`src/rtl/mem_bus_arbiter.sv`:
```
// ---------------------------------------------------------------------------
// mem_bus_arbiter: shares one 256-bit memory bus between NUM_REQ requesters.
// Optional build macro MEMARB_FIXED_PRIORITY_EN selects fixed priority.
// Revision: 1.0
// ---------------------------------------------------------------------------
`default_nettype none

module mem_bus_arbiter #(
  parameter int NUM_REQ   = 2,
  parameter int READ_LAT  = 2,
  parameter int WRITE_CYC = 2
) (
  input  logic                   Clk,
  input  logic                   nReset,
  input  logic [NUM_REQ-1:0]     req,
  input  logic [NUM_REQ-1:0]     req_wr,
  input  logic [NUM_REQ*16-1:0]  req_addr,
  input  logic [NUM_REQ*256-1:0] req_wdata,
  output logic [NUM_REQ-1:0]     gnt,
  output logic [NUM_REQ-1:0]     done,
  output logic                   err,
  output logic [255:0]           rdata,
  output logic                   nRead,
  output logic                   nWrite,
  output logic [15:0]            address,
  output logic [255:0]           BusDataOut,
  input  logic [255:0]           MemDataIn
);

  localparam int IW = 2;
  localparam int CW = 8;
  localparam logic [CW-1:0] RD_LAST = CW'(READ_LAT - 1);
  localparam logic [CW-1:0] WR_LAST = CW'(WRITE_CYC - 1);

  localparam logic [1:0] ST_IDLE  = 2'd0;
  localparam logic [1:0] ST_READ  = 2'd1;
  localparam logic [1:0] ST_WRITE = 2'd2;

  logic [1:0]         state_q, state_d;
  logic [CW-1:0]      cnt_q, cnt_d;
  logic [NUM_REQ-1:0] gnt_q, gnt_d;
  logic [NUM_REQ-1:0] done_q, done_d;
  logic               err_q, err_d;
  logic [255:0]       rdata_q, rdata_d;
  logic               nread_q, nread_d;
  logic               nwrite_q, nwrite_d;
  logic [15:0]        addr_q, addr_d;
  logic [255:0]       bdo_q, bdo_d;

  logic               win_found;
  logic [IW-1:0]      win_idx;
  logic [NUM_REQ-1:0] sel_onehot;
  logic [15:0]        sel_addr;
  logic [255:0]       sel_wdata;
  logic               sel_wr;

`ifdef MEMARB_FIXED_PRIORITY_EN
  // Lowest index wins; scanning downward lets the smallest index overwrite.
  always_comb begin
    win_found = 1'b0;
    win_idx   = '0;
    for (int i = NUM_REQ - 1; i >= 0; i--) begin
      if (req[i]) begin
        win_found = 1'b1;
        win_idx   = IW'(i);
      end
    end
  end
`else
  logic [IW-1:0] last_q, last_d;

  // Search starts just after the last owner; nearest candidate is visited last.
  always_comb begin
    win_found = 1'b0;
    win_idx   = '0;
    for (int k = NUM_REQ; k >= 1; k--) begin
      if (req[(int'(last_q) + k) % NUM_REQ]) begin
        win_found = 1'b1;
        win_idx   = IW'((int'(last_q) + k) % NUM_REQ);
      end
    end
  end
`endif

  assign sel_onehot = NUM_REQ'(1) << win_idx;
  assign sel_addr   = req_addr[int'(win_idx)*16 +: 16];
  assign sel_wdata  = req_wdata[int'(win_idx)*256 +: 256];
  assign sel_wr     = req_wr[win_idx];

  always_comb begin
    state_d  = state_q;
    cnt_d    = cnt_q;
    gnt_d    = gnt_q;
    done_d   = '0;
    err_d    = 1'b0;
    rdata_d  = rdata_q;
    nread_d  = nread_q;
    nwrite_d = nwrite_q;
    addr_d   = addr_q;
    bdo_d    = bdo_q;
`ifndef MEMARB_FIXED_PRIORITY_EN
    last_d   = last_q;
`endif
    case (state_q)
      ST_IDLE: begin
        if (win_found) begin
`ifndef MEMARB_FIXED_PRIORITY_EN
          last_d = win_idx;
`endif
          // Instruction memory is read-only: complete with err, bus untouched.
          if (sel_wr && sel_addr[15]) begin
            done_d = sel_onehot;
            err_d  = 1'b1;
          end else begin
            gnt_d  = sel_onehot;
            addr_d = sel_addr;
            cnt_d  = '0;
            if (sel_wr) begin
              state_d  = ST_WRITE;
              nwrite_d = 1'b0;
              bdo_d    = sel_wdata;
            end else begin
              state_d = ST_READ;
              nread_d = 1'b0;
            end
          end
        end
      end
      ST_READ: begin
        if (cnt_q == RD_LAST) begin
          rdata_d = MemDataIn;
          done_d  = gnt_q;
          nread_d = 1'b1;
          gnt_d   = '0;
          state_d = ST_IDLE;
        end else begin
          cnt_d = cnt_q + CW'(1);
        end
      end
      ST_WRITE: begin
        if (cnt_q == WR_LAST) begin
          bdo_d    = '0;
          done_d   = gnt_q;
          nwrite_d = 1'b1;
          gnt_d    = '0;
          state_d  = ST_IDLE;
        end else begin
          cnt_d = cnt_q + CW'(1);
        end
      end
      default: begin
        state_d  = ST_IDLE;
        nread_d  = 1'b1;
        nwrite_d = 1'b1;
        gnt_d    = '0;
      end
    endcase
  end

  always_ff @(posedge Clk or negedge nReset) begin
    if (!nReset) begin
      state_q  <= ST_IDLE;
      cnt_q    <= '0;
      gnt_q    <= '0;
      done_q   <= '0;
      err_q    <= 1'b0;
      rdata_q  <= '0;
      nread_q  <= 1'b1;
      nwrite_q <= 1'b1;
      addr_q   <= '0;
      bdo_q    <= '0;
`ifndef MEMARB_FIXED_PRIORITY_EN
      last_q   <= IW'(NUM_REQ - 1);
`endif
    end else begin
      state_q  <= state_d;
      cnt_q    <= cnt_d;
      gnt_q    <= gnt_d;
      done_q   <= done_d;
      err_q    <= err_d;
      rdata_q  <= rdata_d;
      nread_q  <= nread_d;
      nwrite_q <= nwrite_d;
      addr_q   <= addr_d;
      bdo_q    <= bdo_d;
`ifndef MEMARB_FIXED_PRIORITY_EN
      last_q   <= last_d;
`endif
    end
  end

  assign gnt        = gnt_q;
  assign done       = done_q;
  assign err        = err_q;
  assign rdata      = rdata_q;
  assign nRead      = nread_q;
  assign nWrite     = nwrite_q;
  assign address    = addr_q;
  assign BusDataOut = bdo_q;

endmodule

`default_nettype wire

```
`config.mk`:
```
export PLATFORM = asap7
export DESIGN_NAME = mem_bus_arbiter
export DESIGN_NICKNAME = d
export VERILOG_FILES = /design/src/rtl/mem_bus_arbiter.sv
export SDC_FILE = /design/constraint.sdc
export NUM_CORES = 1
export LEC_CHECK = 0
export BUFFER_PORTS_ARGS = -buffer_cell BUFx4_ASAP7_75t_R
export CAP_MARGIN = 15
export CELL_PAD_IN_SITES_DETAIL_PLACEMENT = 1
export CELL_PAD_IN_SITES_GLOBAL_PLACEMENT = 2
export CORE_AREA = 1 1 44.5 44.7
export CORNER = BC
export DETAILED_ROUTE_END_ITERATION = 10
export DIE_AREA = 0 0 45.5 45.7
export PLACE_DENSITY_LB_ADDON = 0.1
export SLEW_MARGIN = 20
export SYNTH_ARGS = -nofsm -noshare
export SYNTH_HDL_FRONTEND = slang
export SYNTH_SLANG_ARGS = --single-unit
```
`constraint.sdc`:
```
# times in ps, capacitances in fF
create_clock -name Clk -period 290 [get_ports Clk]
set_clock_uncertainty 20 [all_clocks]
set_input_delay 14.5 -clock Clk [delete_from_list [all_inputs] [get_ports Clk]]
set_output_delay 14.5 -clock Clk [all_outputs]
set_load 2 [all_outputs]
```
Word-level counts from Yosys, hierarchy flattened
Index checks and enable logic that the tools add are counted.

Bits in registers: 546. Input bits: 806. Output and inout bits: 535. Word-level logic and storage cells: 94.

Add/sub/neg operators: 3. Magnitude comparators: 3. Eq/ne operators: 11. Shifts and indexed selects: 3. Mux-type cells: 45. Bitwise operators: 5. Reductions and logical operators: 13.

Operator list (count): $mux 256 (4); $pmux 256 s2 (1); $shiftx 512x11->256 (1); $shiftx 32x7->16 (1); $mux 8 (3); $mux 2 (11); $mux 1 (20); $pmux 8 s2 (1); $reduce_and 5->1 (3); $ne 2x2->1 const B (7); $pmux 2 s2 (3); $add 8x1->8 const B (1); $eq 8x1->1 const B (1); $lt 2x3->1 const B (2); $pmux 1 s3 (2); $reduce_and 3->1 (2); $reduce_and 2->1 (2); $reduce_and 4->1 (1); $reduce_bool 2->1 (2); $not 1->1 (3); $add 1x1->1 const B (2); $and 1x1->1 const A (2); $eq 2x1->1 const B (1); $eq 2x2->1 const B (1); other kinds (6) (6).

Logic depth before layout (Yosys ltp)
Gate-level depths: netlist of run 1.

Depth in word-level cells: 13. Mapped depth: 9. Mapped depth without buffers: 5.

Least setup slack after synthesis of run 1
OpenSTA, ideal clock, no wires.

Path type: register to register. Start point: reg cnt_q[2]. End point: reg bdo_q[0] (netlist: BusDataOut[0]). Setup time: 15.0 ps. Arrival time: 219.8 ps. Data required time: 255.0 ps. Slack: 35.2 ps. Cell stages (with the launch flop): 9. Path buffers: 3. Period minus slack after synthesis: 254.8 ps. Cell sequence: DFFASRHQNx1 AND4x1 AND5x2 AO221x1 BUFx3 NAND2x2 BUFx12f BUFx12f OAI21x1.

Longest elaborated chain between the ends: 3.

RTL lines: start: declaration (RTL line 40) `logic [CW-1:0] cnt_q, cnt_d;`; start signal: assignment (RTL line 177) `cnt_q <= cnt_d;`; $eq 8x1->1 (RTL line 141) `if (cnt_q == WR_LAST) begin`; $ne 2x2->1 (no line); $reduce_and 5->1 (no line); end signal: assignment (RTL line 185) `bdo_q <= bdo_d;`; end: declaration (RTL line 48) `logic [255:0] bdo_q, bdo_d;`.

Every way passes these cells. A chain may end at the register's enable or synchronous reset.

Worst setup path in the final report of run 1
Start point: reg cnt_q[2]. End point: reg rdata_q[169] (netlist: rdata[169]).

Longest elaborated chain between the ends: 2.

RTL lines: $eq 8x1->1 (RTL line 130) `if (cnt_q == RD_LAST) begin`; $reduce_and 2->1 (no line); end signal: assignment (RTL line 181) `rdata_q <= rdata_d;`; end: declaration (RTL line 44) `logic [255:0] rdata_q, rdata_d;`.

Every way passes these cells.

==> results.md, run 1 <==
Detailed routing:
- The number of iterations in the first detailed-routing pass is 4.
- The detailed router placed roughly 48000 vias in this run.
- In this run, the number of DRC markers left after iteration 0 of detailed routing was roughly 740.
- The remaining design rule violation count is 0.
- Dividing the detail-routed wire length by the instance count gives approximately 2.6 um.
- Once detail routing completed, the nets flagged for antenna violations numbered 0.
- The number of vias per cell is between 5 and 6.
- After detailed routing, the total wire length is 21100 um.

Synthesis:
- Sorting the synthesized cells by how often they occur yields AO21x1 (796), INVx1 (547), DFFASRHQNx1 (546).
- The summed instance area of the synthesized netlist is ~430 um2.
- Synthesis produced around 3300 cells.
- A synthesized cell averages roughly 0.13 um2.
- In the synthesized netlist the async set-or-reset flop fraction comes to 1.00.
- The largest area contributor in the synthesized netlist is DFFASRHQNx1.
- AO21x1 is the most common cell in the netlist.
- The number of different library cells used by synthesis comes to 31.
- Counting flops and latches in the post-synthesis netlist gives approximately 550.
- By area the synthesized netlist is led by DFFASRHQNx1 (48%), AO21x1 (16%), NAND2x1 (11%).
- For this run, the register share of the synthesized area comes to 0.478.
- The share of synthesized area in the top cell type comes to 0.478.
- The most used flip-flop cell after synthesis is DFFASRHQNx1.
- The number of warning messages in the yosys log is 1.

CTS:
- The maximum number of buffers from clock root to sink is 3.
- The CTS root buffer is BUFx16f.
- TritonCTS built the clock tree.
- Clock tree synthesis found a total of between 500 and 600 sinks.
- The worst-skew pair later-pin latency is approximately 70 ps.
- CTS built an H-tree with a depth of 2.
- After clock tree synthesis, the clock-pin slew on the worst setup and hold paths is 17 ps.
- TritonCTS created 36 clock buffers.

Setup path:
- The worst path arrival time is around 330 ps.
- STA puts the critical path data required time at between 300 and 400 ps.
- The kind of launch point of the worst setup path is a register.
- The biggest fanout along the worst timing path is 56.
- The setup path with the least slack is of type reg -> reg.
- The endpoint class of the critical path is a register.

Layout:
- The fill cell instance count of the final layout is about 13000.
- The count of nets after finishing is approximately 8300.
- The number of antenna diodes is 0.
- The sequential cell area in the final layout is 207 um2.
- In the final layout, the share of cells above drive strength 1 is 0.535.
- Compared with the post-synthesis result, the final layout area differs by 83.9%.
- The multi-input combinational cell area is roughly 180 um2.
- The final cell count without fillers is approximately 8000.

Pwr:
- Power comes to slightly below 20 mW.
- In this run the power density over the cells is 25000 nW/um2.
- IR analysis of the VDD net gives a maximum drop of 11.5 mV.
- In this run the static leakage power is around 430 nW.

STA:
- Hold timing on the final database bottoms out at a slack of -41.7 ps.
- Setup repair after global routing left no endpoint under its margin.
- The minimum period implied by the final worst setup slack is between 200 and 300 ps.
- The number of slew-limit violations in the final report is 0.
- Timing would allow up to roughly 3400 MHz.
- Setup violations remaining at the end of the flow were counted as 6.
- In the post-route analysis, the smallest setup slack over all paths is -1.12 ps.
- The number of hold violations in the final report is 329.
- At the pin with the least slew margin, the transition time is 262 ps.
- Dividing the final minimum period by the clock period gives 1.00.
- The worst slew slack as a fraction of its limit is 0.182.

GRT:
- Entering global routing, the biggest net connects slightly below 100 pins.
- Across every metal layer, demand over resource in global routing totals 0.109.
- The via count of the first global-routing pass was about 39000.
- The total congestion overflow after global routing is 0.
- The first global-routing pass estimated 27100 um of wire.

Placed design:
- The total placed cells including tap cells is around 5500.
- Timing analysis after detailed placement gives a worst setup slack of 22.8 ps.
- The post-detailed-placement half-perimeter wirelength is between 15000 and 20000 um.
- The congestion estimate from routability-driven global placement came to between 0.5 and 0.6.
- The number of port buffers is 1340.

Flow run:
- The number of violations of the max-capacitance limit is 0.

Outcome:
- The flow ran to the end, but the final reports show violations.
- The checks that failed: negative hold slack, negative setup slack.

Floorplan:
- For this design the top-level I/O count stands at roughly 1300.
- The starting density of the core is 0.229.
- Measured along the x axis, the die boundary spans 45.5 um.
- The site row count is approximately 160.
- The die covers slightly above 2000 um2.
- The area of the placeable core is ~1900 um2.
- The die is between 40 and 50 um tall.

Worst hold path:
- The min-delay analysis places its worst path in the category in -> reg.
==> logic make-up (layout without fill, tap and decap cells) <==
group	Yosys count	in the layout	synth area share
AOI/OAI and AO/OA	1096	1096	0.242
DFF	546	546	0.478
other	1	546	0.000101
buffers and inverters	788	4531	0.109
xor gates and xnor gates	1	1	0.000370
and+or+nand+nor	841	841	0.171
==> per-layer routing <==
metal	share of wire	wire, um	vias to the layer above	global-route usage
M4	0.13	2680	828	0.0667
M7	0	0	-	0
M2	0.34	7240	25864	0.223
M1	-	-	18181	-
M3	0.48	10000	2672	0.210
M5	0.053	1120	4	0.0403
M6	0	0	0	0
==> registers in the layout, indices dropped and copies added, names as in the netlist <==
register / flops
state_q: 2
nWrite: 1
address: 16
BusDataOut: 256
done: 2
last_q: 1
rdata: 256
nRead: 1
cnt_q: 8
gnt: 2
err: 1
==> per-stage QoR <==
stage,hold slack [ps],TNS (ps),cell area [um2],utilization
3_3_place_gp,-2.55,0,600,0.317
3_5_place_dp,-1.54,0,600,0.317
4_1_cts,-61.3,0,700,0.370
5_1_grt,-45.6,0,797,0.422
6_report,-41.7,-3.89,797,0.422
2_1_floorplan,-31.3,0,457,-
==> report_power, final <==
part           total (mW)  leakage [nW]  switching, mW  internal, mW
registers            5.41          61.4          0.874          4.54
logic                11.5           349           5.51          5.96
clock network        3.01          19.1           1.16          1.84
==> worst paths after layout <==
path	startpoint	cells after the start	slack, ps	end
worst max-delay path	cnt_q[2]	7	-1	rdata[169]
worst min-delay path	req_wdata[87]	4	-42	BusDataOut[87]
worst max register to register	cnt_q[2]	7	-1	rdata[169]
worst min register to register	nRead	1	19	nRead
max in group asynchronous	nReset	9	74	rdata[84]
min in group asynchronous	nReset	7	28	rdata[51]
==> repair_timing <==
| action | CTS | global route |
|---|---|---|
| hold endpoints to repair | 1027 | 540 |
| setup buffers | 0 | 2 |
| endpoints found under the setup margin | 0 | 30 |
| hold buffers | 1106 | 1330 |
==> area by class of cell <==
| cell class | count | area share |
|---|---|---|
| clock buffers | 56 | 0.0224 |
| clock inverters | 8 | 0.00203 |
| multi-input cells | 1938 | 0.225 |
| flip-flops and latches | 546 | 0.260 |
| well taps | 403 | 0.0147 |
| tie cells | 546 | 0.0300 |
| inverters | 547 | 0.0300 |
| repair buffers | 3920 | 0.416 |
==> cells in the final DEF, fill, tap and decap left out, types with 4 or more instances in the layout <==
cell type | Yosys | routed
BUFx2 | 161 | 2446
BUFx4 | 0 | 1339
AO21x1 | 796 | 796
INVx1 | 547 | 547
DFFASRHQNx1 | 546 | 546
TIEHIx1 | 1 | 546
NAND2x1 | 531 | 531
NOR2x1 | 264 | 264
OAI21x1 | 260 | 260
BUFx3 | 52 | 81
BUFx6f | 0 | 60
BUFx24 | 0 | 34
AND2x2 | 24 | 22
OA21x2 | 19 | 19
AND3x1 | 8 | 8
BUFx12 | 0 | 7
OA211x2 | 5 | 5
BUFx16f | 0 | 5
OR3x1 | 4 | 4
BUFx8 | 0 | 4
==> critical path: stages (launching register included) <==
cell and delay (ps):
DFFASRHQNx1 51, AND4x1 31, AND5x2 32, BUFx3 19, AND2x6 22, BUFx24 27, NOR2x1 18, AO21x1 19
Power figures use the tool's default switching activity.
==> run 2, diff against run 1 <==
MAX_ROUTING_LAYER = M5   (was default)
==> results.md, run 2 (synthesis gave the netlist of run 1 again) <==
Outcome:
- The flow ran to the end, but the final reports show violations.
- The checks that failed: negative hold slack, negative setup slack.

Floorplan:
- The boundary pin count is roughly 1300.
- In this run the horizontal extent of the chip is roughly 46 um.
- The floorplan die area is 2080 um2.
- The area of the placeable core is approximately 1900 um2.
- The site row count is around 160.
- The height of the die is 45.7 um.
- For this configuration, the core starts out at a cell density of 0.229.

Layout:
- The count of nets after finishing is 8326.
- In the final layout, the multi-input gates occupy between 150 and 200 um2.
- The layout has 13150 filler cells.
- In the final layout, the share of cells above drive strength 1 is 0.534.
- Leaving out fill and tap cells, the most frequent cells in the layout are BUFx2 (2435), BUFx4 (1339), AO21x1 (796), INVx1 (547).
- The final cell count without fillers is 7951.
- The post-route core utilization is 0.420.
- 0 antenna diodes ended up in the layout.
- Across the whole layout, storage elements account for 207 um2.
- The area growth from synthesis to layout is 83.3%.
- Leaving out fill and tap cells, the most frequent cell in the layout is BUFx2.

Pwr:
- The leakage power is approximately 430 nW.
- Of the total power, the clock network draws 0.150.
- The share of total power dissipated in combinational logic is 0.576.
- In this run the power density over the cells is around 25000 nW/um2.
- The design draws 19.8 mW.
- VDD sags by at most 11.7 mV.
- In this run the power spent charging and discharging nets is ~7.6 mW.
- The internal power is between 10 and 15 mW.
- Of the total power, the share spent switching nets is 0.384.
- The sequential share of power is 0.273.

STA:
- At the pin with the least slew margin, the transition time is approximately 250 ps.
- In the finished design, the share of the clock period the worst path needs comes to 1.00.
- Static timing analysis puts the maximum clock frequency at between 3000 and 4000 MHz.
- In the post-route analysis, the smallest setup slack over all paths is -0.172 ps.
- The number of hold violations in the final report is approximately 320.
- The hold slack is -40.9 ps.
- Measured against its own limit, the worst slew margin works out to 0.231.
- The number of slew-limit violations in the final report is 0.
- Setup violations remaining at the end of the flow were counted as 3.
- The post-route setup TNS is -0.309 ps.
- After layout, the minimum clock period comes to approximately 290 ps.

Setup path:
- The biggest fanout along the worst timing path is 96.
- The endpoint class of the critical path is a register.
- The required time of the critical path is roughly 320 ps.
- The critical path class is reg -> reg.
- The kind of launch point of the worst setup path is a register.
- The worst path arrival time is around 320 ps.

Detailed routing:
- The routed layout has ~47000 vias.
- The number of antenna-violating nets in the routed design is 0.
- The number of iterations in the first detailed-routing pass is 4.
- Summed over all layers, the routed wires come to approximately 21000 um.
- After detailed routing, the wire length on M2 is about 7300 um.
- The initial detailed-routing violation count is around 690.
- In the routed design, unresolved DRC markers number 0.
- Detailed routing placed a total of around 2600 um of wire on M4.
- The routed wirelength normalized by instance count is ~2.6 um.
- The total length of routed M3 wires is between 9000 and 10000 um.
- The number of vias per cell is just under 6.

CTS:
- The clock-pin slew on the worst setup and hold paths is approximately 14 ps.
- The clock tree from TritonCTS is built.
- The number of clock buffers added by TritonCTS is 36.
- The clock drives around 550 sinks.
- The maximum number of buffers from clock root to sink is 3.
- The worst-skew pair later-pin latency is ~70 ps.
- The CTS root buffer is BUFx16f.
- CTS built an H-tree with a depth of 2.

GRT:
- Entering global routing, the biggest net connects 97 pins.
- The first global-routing pass estimated ~27000 um of wire.
- The total congestion overflow after global routing is 0.
- The via count of the first global-routing pass is slightly below 40000.
- In the global route stage, overall resource usage came out at 0.141.

Worst hold path:
- The worst hold path belongs to the class in -> reg.

Placed design:
- The number of placed instances, taps included, is about 5500.
- Buffers placed on the I/O ports in this run total 1340.
- The final weighted congestion of routability-driven global placement is 0.612.
- The post-detailed-placement half-perimeter wirelength is between 15000 and 20000 um.

Flow run:
- The tool flagged a number of max-cap violations equal to 0.
run 2: changes by cell type in the layout (fill, tap and decap cells not counted), moves of 2 or more:
cell and change:
BUFx24 -2, INVx4 +3, BUFx12 -2, BUFx2 -11
BUFx3 -2, INVx5 +4, INVx3 +5, BUFx6f -7
BUFx8 -2
run 2: what timing repair did:
action	CTS	global route
endpoints found under the hold margin	1092	543
hold buffers	1105	1326
setup buffers	0	1
setup endpoints to repair	0	1
run 2: cell type report:
class                   instances  area share
clock buffers                  46      0.0209
clock inverters                20     0.00314
inverters                     547      0.0301
multi-input cells            1938       0.226
flip-flops and latches        546       0.261
well taps                     403      0.0148
tie cells                     546      0.0301
repair buffers               3905       0.415
run 2: critical path: stages (launching register included):
cell	delay (ps)
DFFASRHQNx1	52
INVx1	15
AND2x4	23
BUFx6f	21
AO21x1	41
BUFx2	16
OAI21x1	8
run 2: routing by layer:
| layer | part of all wire | global-route usage | vias up |
|---|---|---|---|
| M6 | 0 | - | 0 |
| M4 | 0.12 | 0.0586 | 844 |
| M5 | 0.057 | 0.0395 | 0 |
| M1 | - | - | 18153 |
| M2 | 0.35 | 0.226 | 25629 |
| M7 | 0 | - | - |
| M3 | 0.47 | 0.211 | 2684 |
run 2: path summary, 6_finish.rpt:
kind / start / to / slack [ps] / cells past startpoint
worst min-delay path: req_wdata[121] / BusDataOut[121] / -41 / 4
min in group asynchronous: nReset / rdata[201] / 22 / 7
max in group asynchronous: nReset / BusDataOut[208] / 118 / 8
worst max register to register: state_q[1] / BusDataOut[107] / -0.2 / 6
worst max-delay path: state_q[1] / BusDataOut[107] / -0.2 / 6
worst min register to register: nRead / nRead / 19 / 1
run 2: power by group through the flow:
stage | logic [mW] | clock network, mW | registers (mW)
after CTS | 10.8 | 3.03 | 5.41
after global routing | 11.9 | 3.12 | 5.48
final | 11.4 | 2.97 | 5.40
after floorplan | 6.36 | 0 | 5.33
after detailed placement | 10.1 | 0 | 5.46
after global placement | 10.1 | 0 | 5.45
run 2: through the flow:
stage	setup WS (ps)	cell area (um2)
after floorplan	35.2	457
after global placement	24.8	598
after detailed placement	23.7	598
after CTS	17.8	697
after global routing	-1.64	794
final	-0.172	794
==> run 3, diff against run 2 <==
CORE_AREA = 1 1 45.2 45.4   (was 1 1 44.5 44.7)
DIE_AREA = 0 0 46.2 46.4   (was 0 0 45.5 45.7)
==> results.md, run 3 (synthesis gave the netlist of run 1 again) <==
Layout:
- The area growth from synthesis to layout is 83.4%.
- Summing all flip-flop and latch instances after layout gives around 210 um2.
- The library cell used most frequently in the layout, excluding fill and tap cells, is BUFx2.
- The post-route core utilization is 0.406.
- The final layout contains around 8300 nets.
- The fraction of layout instances using a drive strength above 1 is 0.534.
- The finished cells cover 795 um2.
- The final cell count without fillers is a little under 8000.
- The fill cell instance count of the final layout is about 14000.
- The multi-input combinational cell area is ~180 um2.
- The repair_antennas step left the layout with diodes totalling 0.
- The library cells used most frequently in the layout, excluding fill and tap cells, are BUFx2 (2434), BUFx4 (1339), AO21x1 (796), INVx1 (547).

STA:
- The number of slew-limit violations in the final report came to 0.
- In the post-route analysis, the smallest setup slack over all paths is roughly 5.7 ps.
- The worst pin sits at a relative slew slack of 0.472.
- The maximum clock frequency is about 3500 MHz.
- The transition time of the tightest slew-check pin is 169 ps.
- The number of hold violations in the final report came to approximately 330.
- The minimum period implied by the final worst setup slack is ~280 ps.
- The hold slack is -40.3 ps.
- In the finished design, the share of the clock period the worst path needs comes to 0.980.
- The final number of setup-violating endpoints is 0.

Detailed routing:
- The wire length reported by the detailed router is ~21000 um.
- The number of antenna-violating nets in the routed design is 0.
- The first routing iteration left about 810 violations.
- The number of vias per cell is ~6.0.
- Before antenna repair, the detailed router went through 4 iterations.
- The routed wirelength normalized by instance count is ~2.6 um.
- The remaining design rule violation count is 0.
- The detailed-route via count is about 48000.

CTS:
- TritonCTS built the clock tree.
- Clock-pin slew was measured on the worst setup and hold paths at approximately 15 ps.
- The number of H-tree branching levels is 2.
- The worst-skew pair later-pin latency is between 60 and 70 ps.
- The maximum number of buffers from clock root to sink is 3.
- The CTS root buffer is BUFx16f.
- The number of clock buffers inserted by TritonCTS is 35.
- The number of sinks driven by the clock tree is roughly 550.

Outcome:
- The checks that failed: negative hold slack.
- The flow ran to the end, but the final reports show violations.

Floorplan:
- The initial utilization of the core area, before any placement, comes to 0.222.
- The die is approximately 46 um wide.
- The floorplan step set the die height to about 46 um.
- The die covers 2140 um2.
- In this run the standard cell core region covers roughly 2000 um2.
- The initialized floorplan defines ~160 standard-cell rows.
- For this design the top-level I/O count stands at 1341.

Setup path:
- The required time of the critical path is about 320 ps.
- The cell depth of the worst flop-to-flop path is 7.
- The startpoint identified for the worst register-to-register timing path is last_q[0].
- The setup slack on the worst flop-to-flop path is 6 ps.
- The endpoint class of the critical path is a register.
- The endpoint identified for the worst register-to-register timing path is address[11].
- STA classifies the critical path startpoint as a register.
- The setup path with the least slack is of type reg -> reg.
- Among all stages on the critical path, the largest delay is contributed by DFFASRHQNx1.
- The biggest fanout along the worst timing path is 40.
- The worst path arrival time is approximately 320 ps.
- The longest individual stage delay on the worst path is approximately 63 ps.
- The signal on the critical path passes through OAI21x1 -> BUFx6f -> BUFx6f -> AO21x1 -> BUFx2 -> OA21x2 -> BUFx2.

Placed design:
- Routability-driven placement finished with a final weighted congestion of approximately 0.65.
- During placement, the flow inserted port buffers numbering 1340.
- The post-detailed-placement half-perimeter wirelength is ~15000 um.
- After detailed placement, the total cell area comes to between 500 and 600 um2.
- The total placed cells including tap cells is about 5500.
- OpenSTA, run right after detailed placement, puts the worst setup slack at between 15 and 20 ps.

GRT:
- The total congestion overflow after global routing is 0.
- The maximum number of pins on one net before global-route repair is between 70 and 80.
- The overall routing resource usage is 0.138.
- The first-pass GRT wire length is approximately 27000 um.
- The via count of the first global-routing pass is 39590.

Pwr:
- For this design the static power due to leakage is about 430 nW.
- The worst-case IR drop observed on VDD is between 8 and 9 mV.
- The power per cell area is between 20000 and 25000 nW/um2.

Worst hold path:
- The worst hold path class is in -> reg.
- The endpoint of the worst hold path is BusDataOut[129].
- The worst min-delay path startpoint is req_wdata[385].
- Along the worst hold path, the cell count comes to 4.

Flow run:
- Max-cap violations in this run came to 0.
==> run 3: report_power, final <==
part	internal (mW)	switching (mW)
sequential	4.53	0.865
clock	1.85	1.17
combinational	5.75	5.46
==> run 3: worst max path at each step <==
stage / startpoint / to / cells past startpoint / slack, ps
after floorplan: cnt_q[2] / BusDataOut[0] / 8 / 35
after detailed placement: cnt_q[2] / BusDataOut[76] / 7 / 15
after global routing: state_q[1] / BusDataOut[233] / 8 / -0.2
after global placement: cnt_q[2] / BusDataOut[109] / 7 / 17
final: last_q[0] / address[11] / 7 / 6
after CTS: cnt_q[2] / BusDataOut[105] / 7 / 10
==> run 3: area by class of cell <==
class / count / share of cell area
Clock inverter: 12 / 0.00178
Sequential cell: 546 / 0.260
Clock buffer: 52 / 0.0224
Tie cell: 546 / 0.0300
Timing Repair Buffer: 3902 / 0.415
Inverter: 547 / 0.0301
Tap cell: 411 / 0.0151
Multi-Input combinational cell: 1938 / 0.225
==> run 3: layer usage <==
layer | track usage | routed length [um] | vias to the layer above
M1 | - | - | 18144
M2 | 0.224 | 7540 | 26008
M3 | 0.210 | 10100 | 2657
M4 | 0.0557 | 2380 | 812
M5 | 0.0296 | 1010 | 0
M6 | - | 0 | 0
M7 | - | 0 | -
==> run 3: worst max-delay path, delay by kind of cell (launching register included) <==
kind | cells | cell delay, ps
AO/OA/AOI/OAI | 3 | 62
buffers and inverters | 4 | 87
flip-flops | 1 | 63
==> run 3: timing repair <==
action | CTS | global route
setup endpoints to repair | 0 | 56
hold buffers | 1105 | 1326
hold endpoints to repair | 1092 | 540
setup buffers | 0 | 3
==> run 3: metrics by stage <==
step	TNS [ps]	total power, mW
floorplan	0	11.7
global placement	0	15.5
CTS	0	19.1
detailed placement	0	15.5
global route	-0.165	20.4
finish	0	19.6
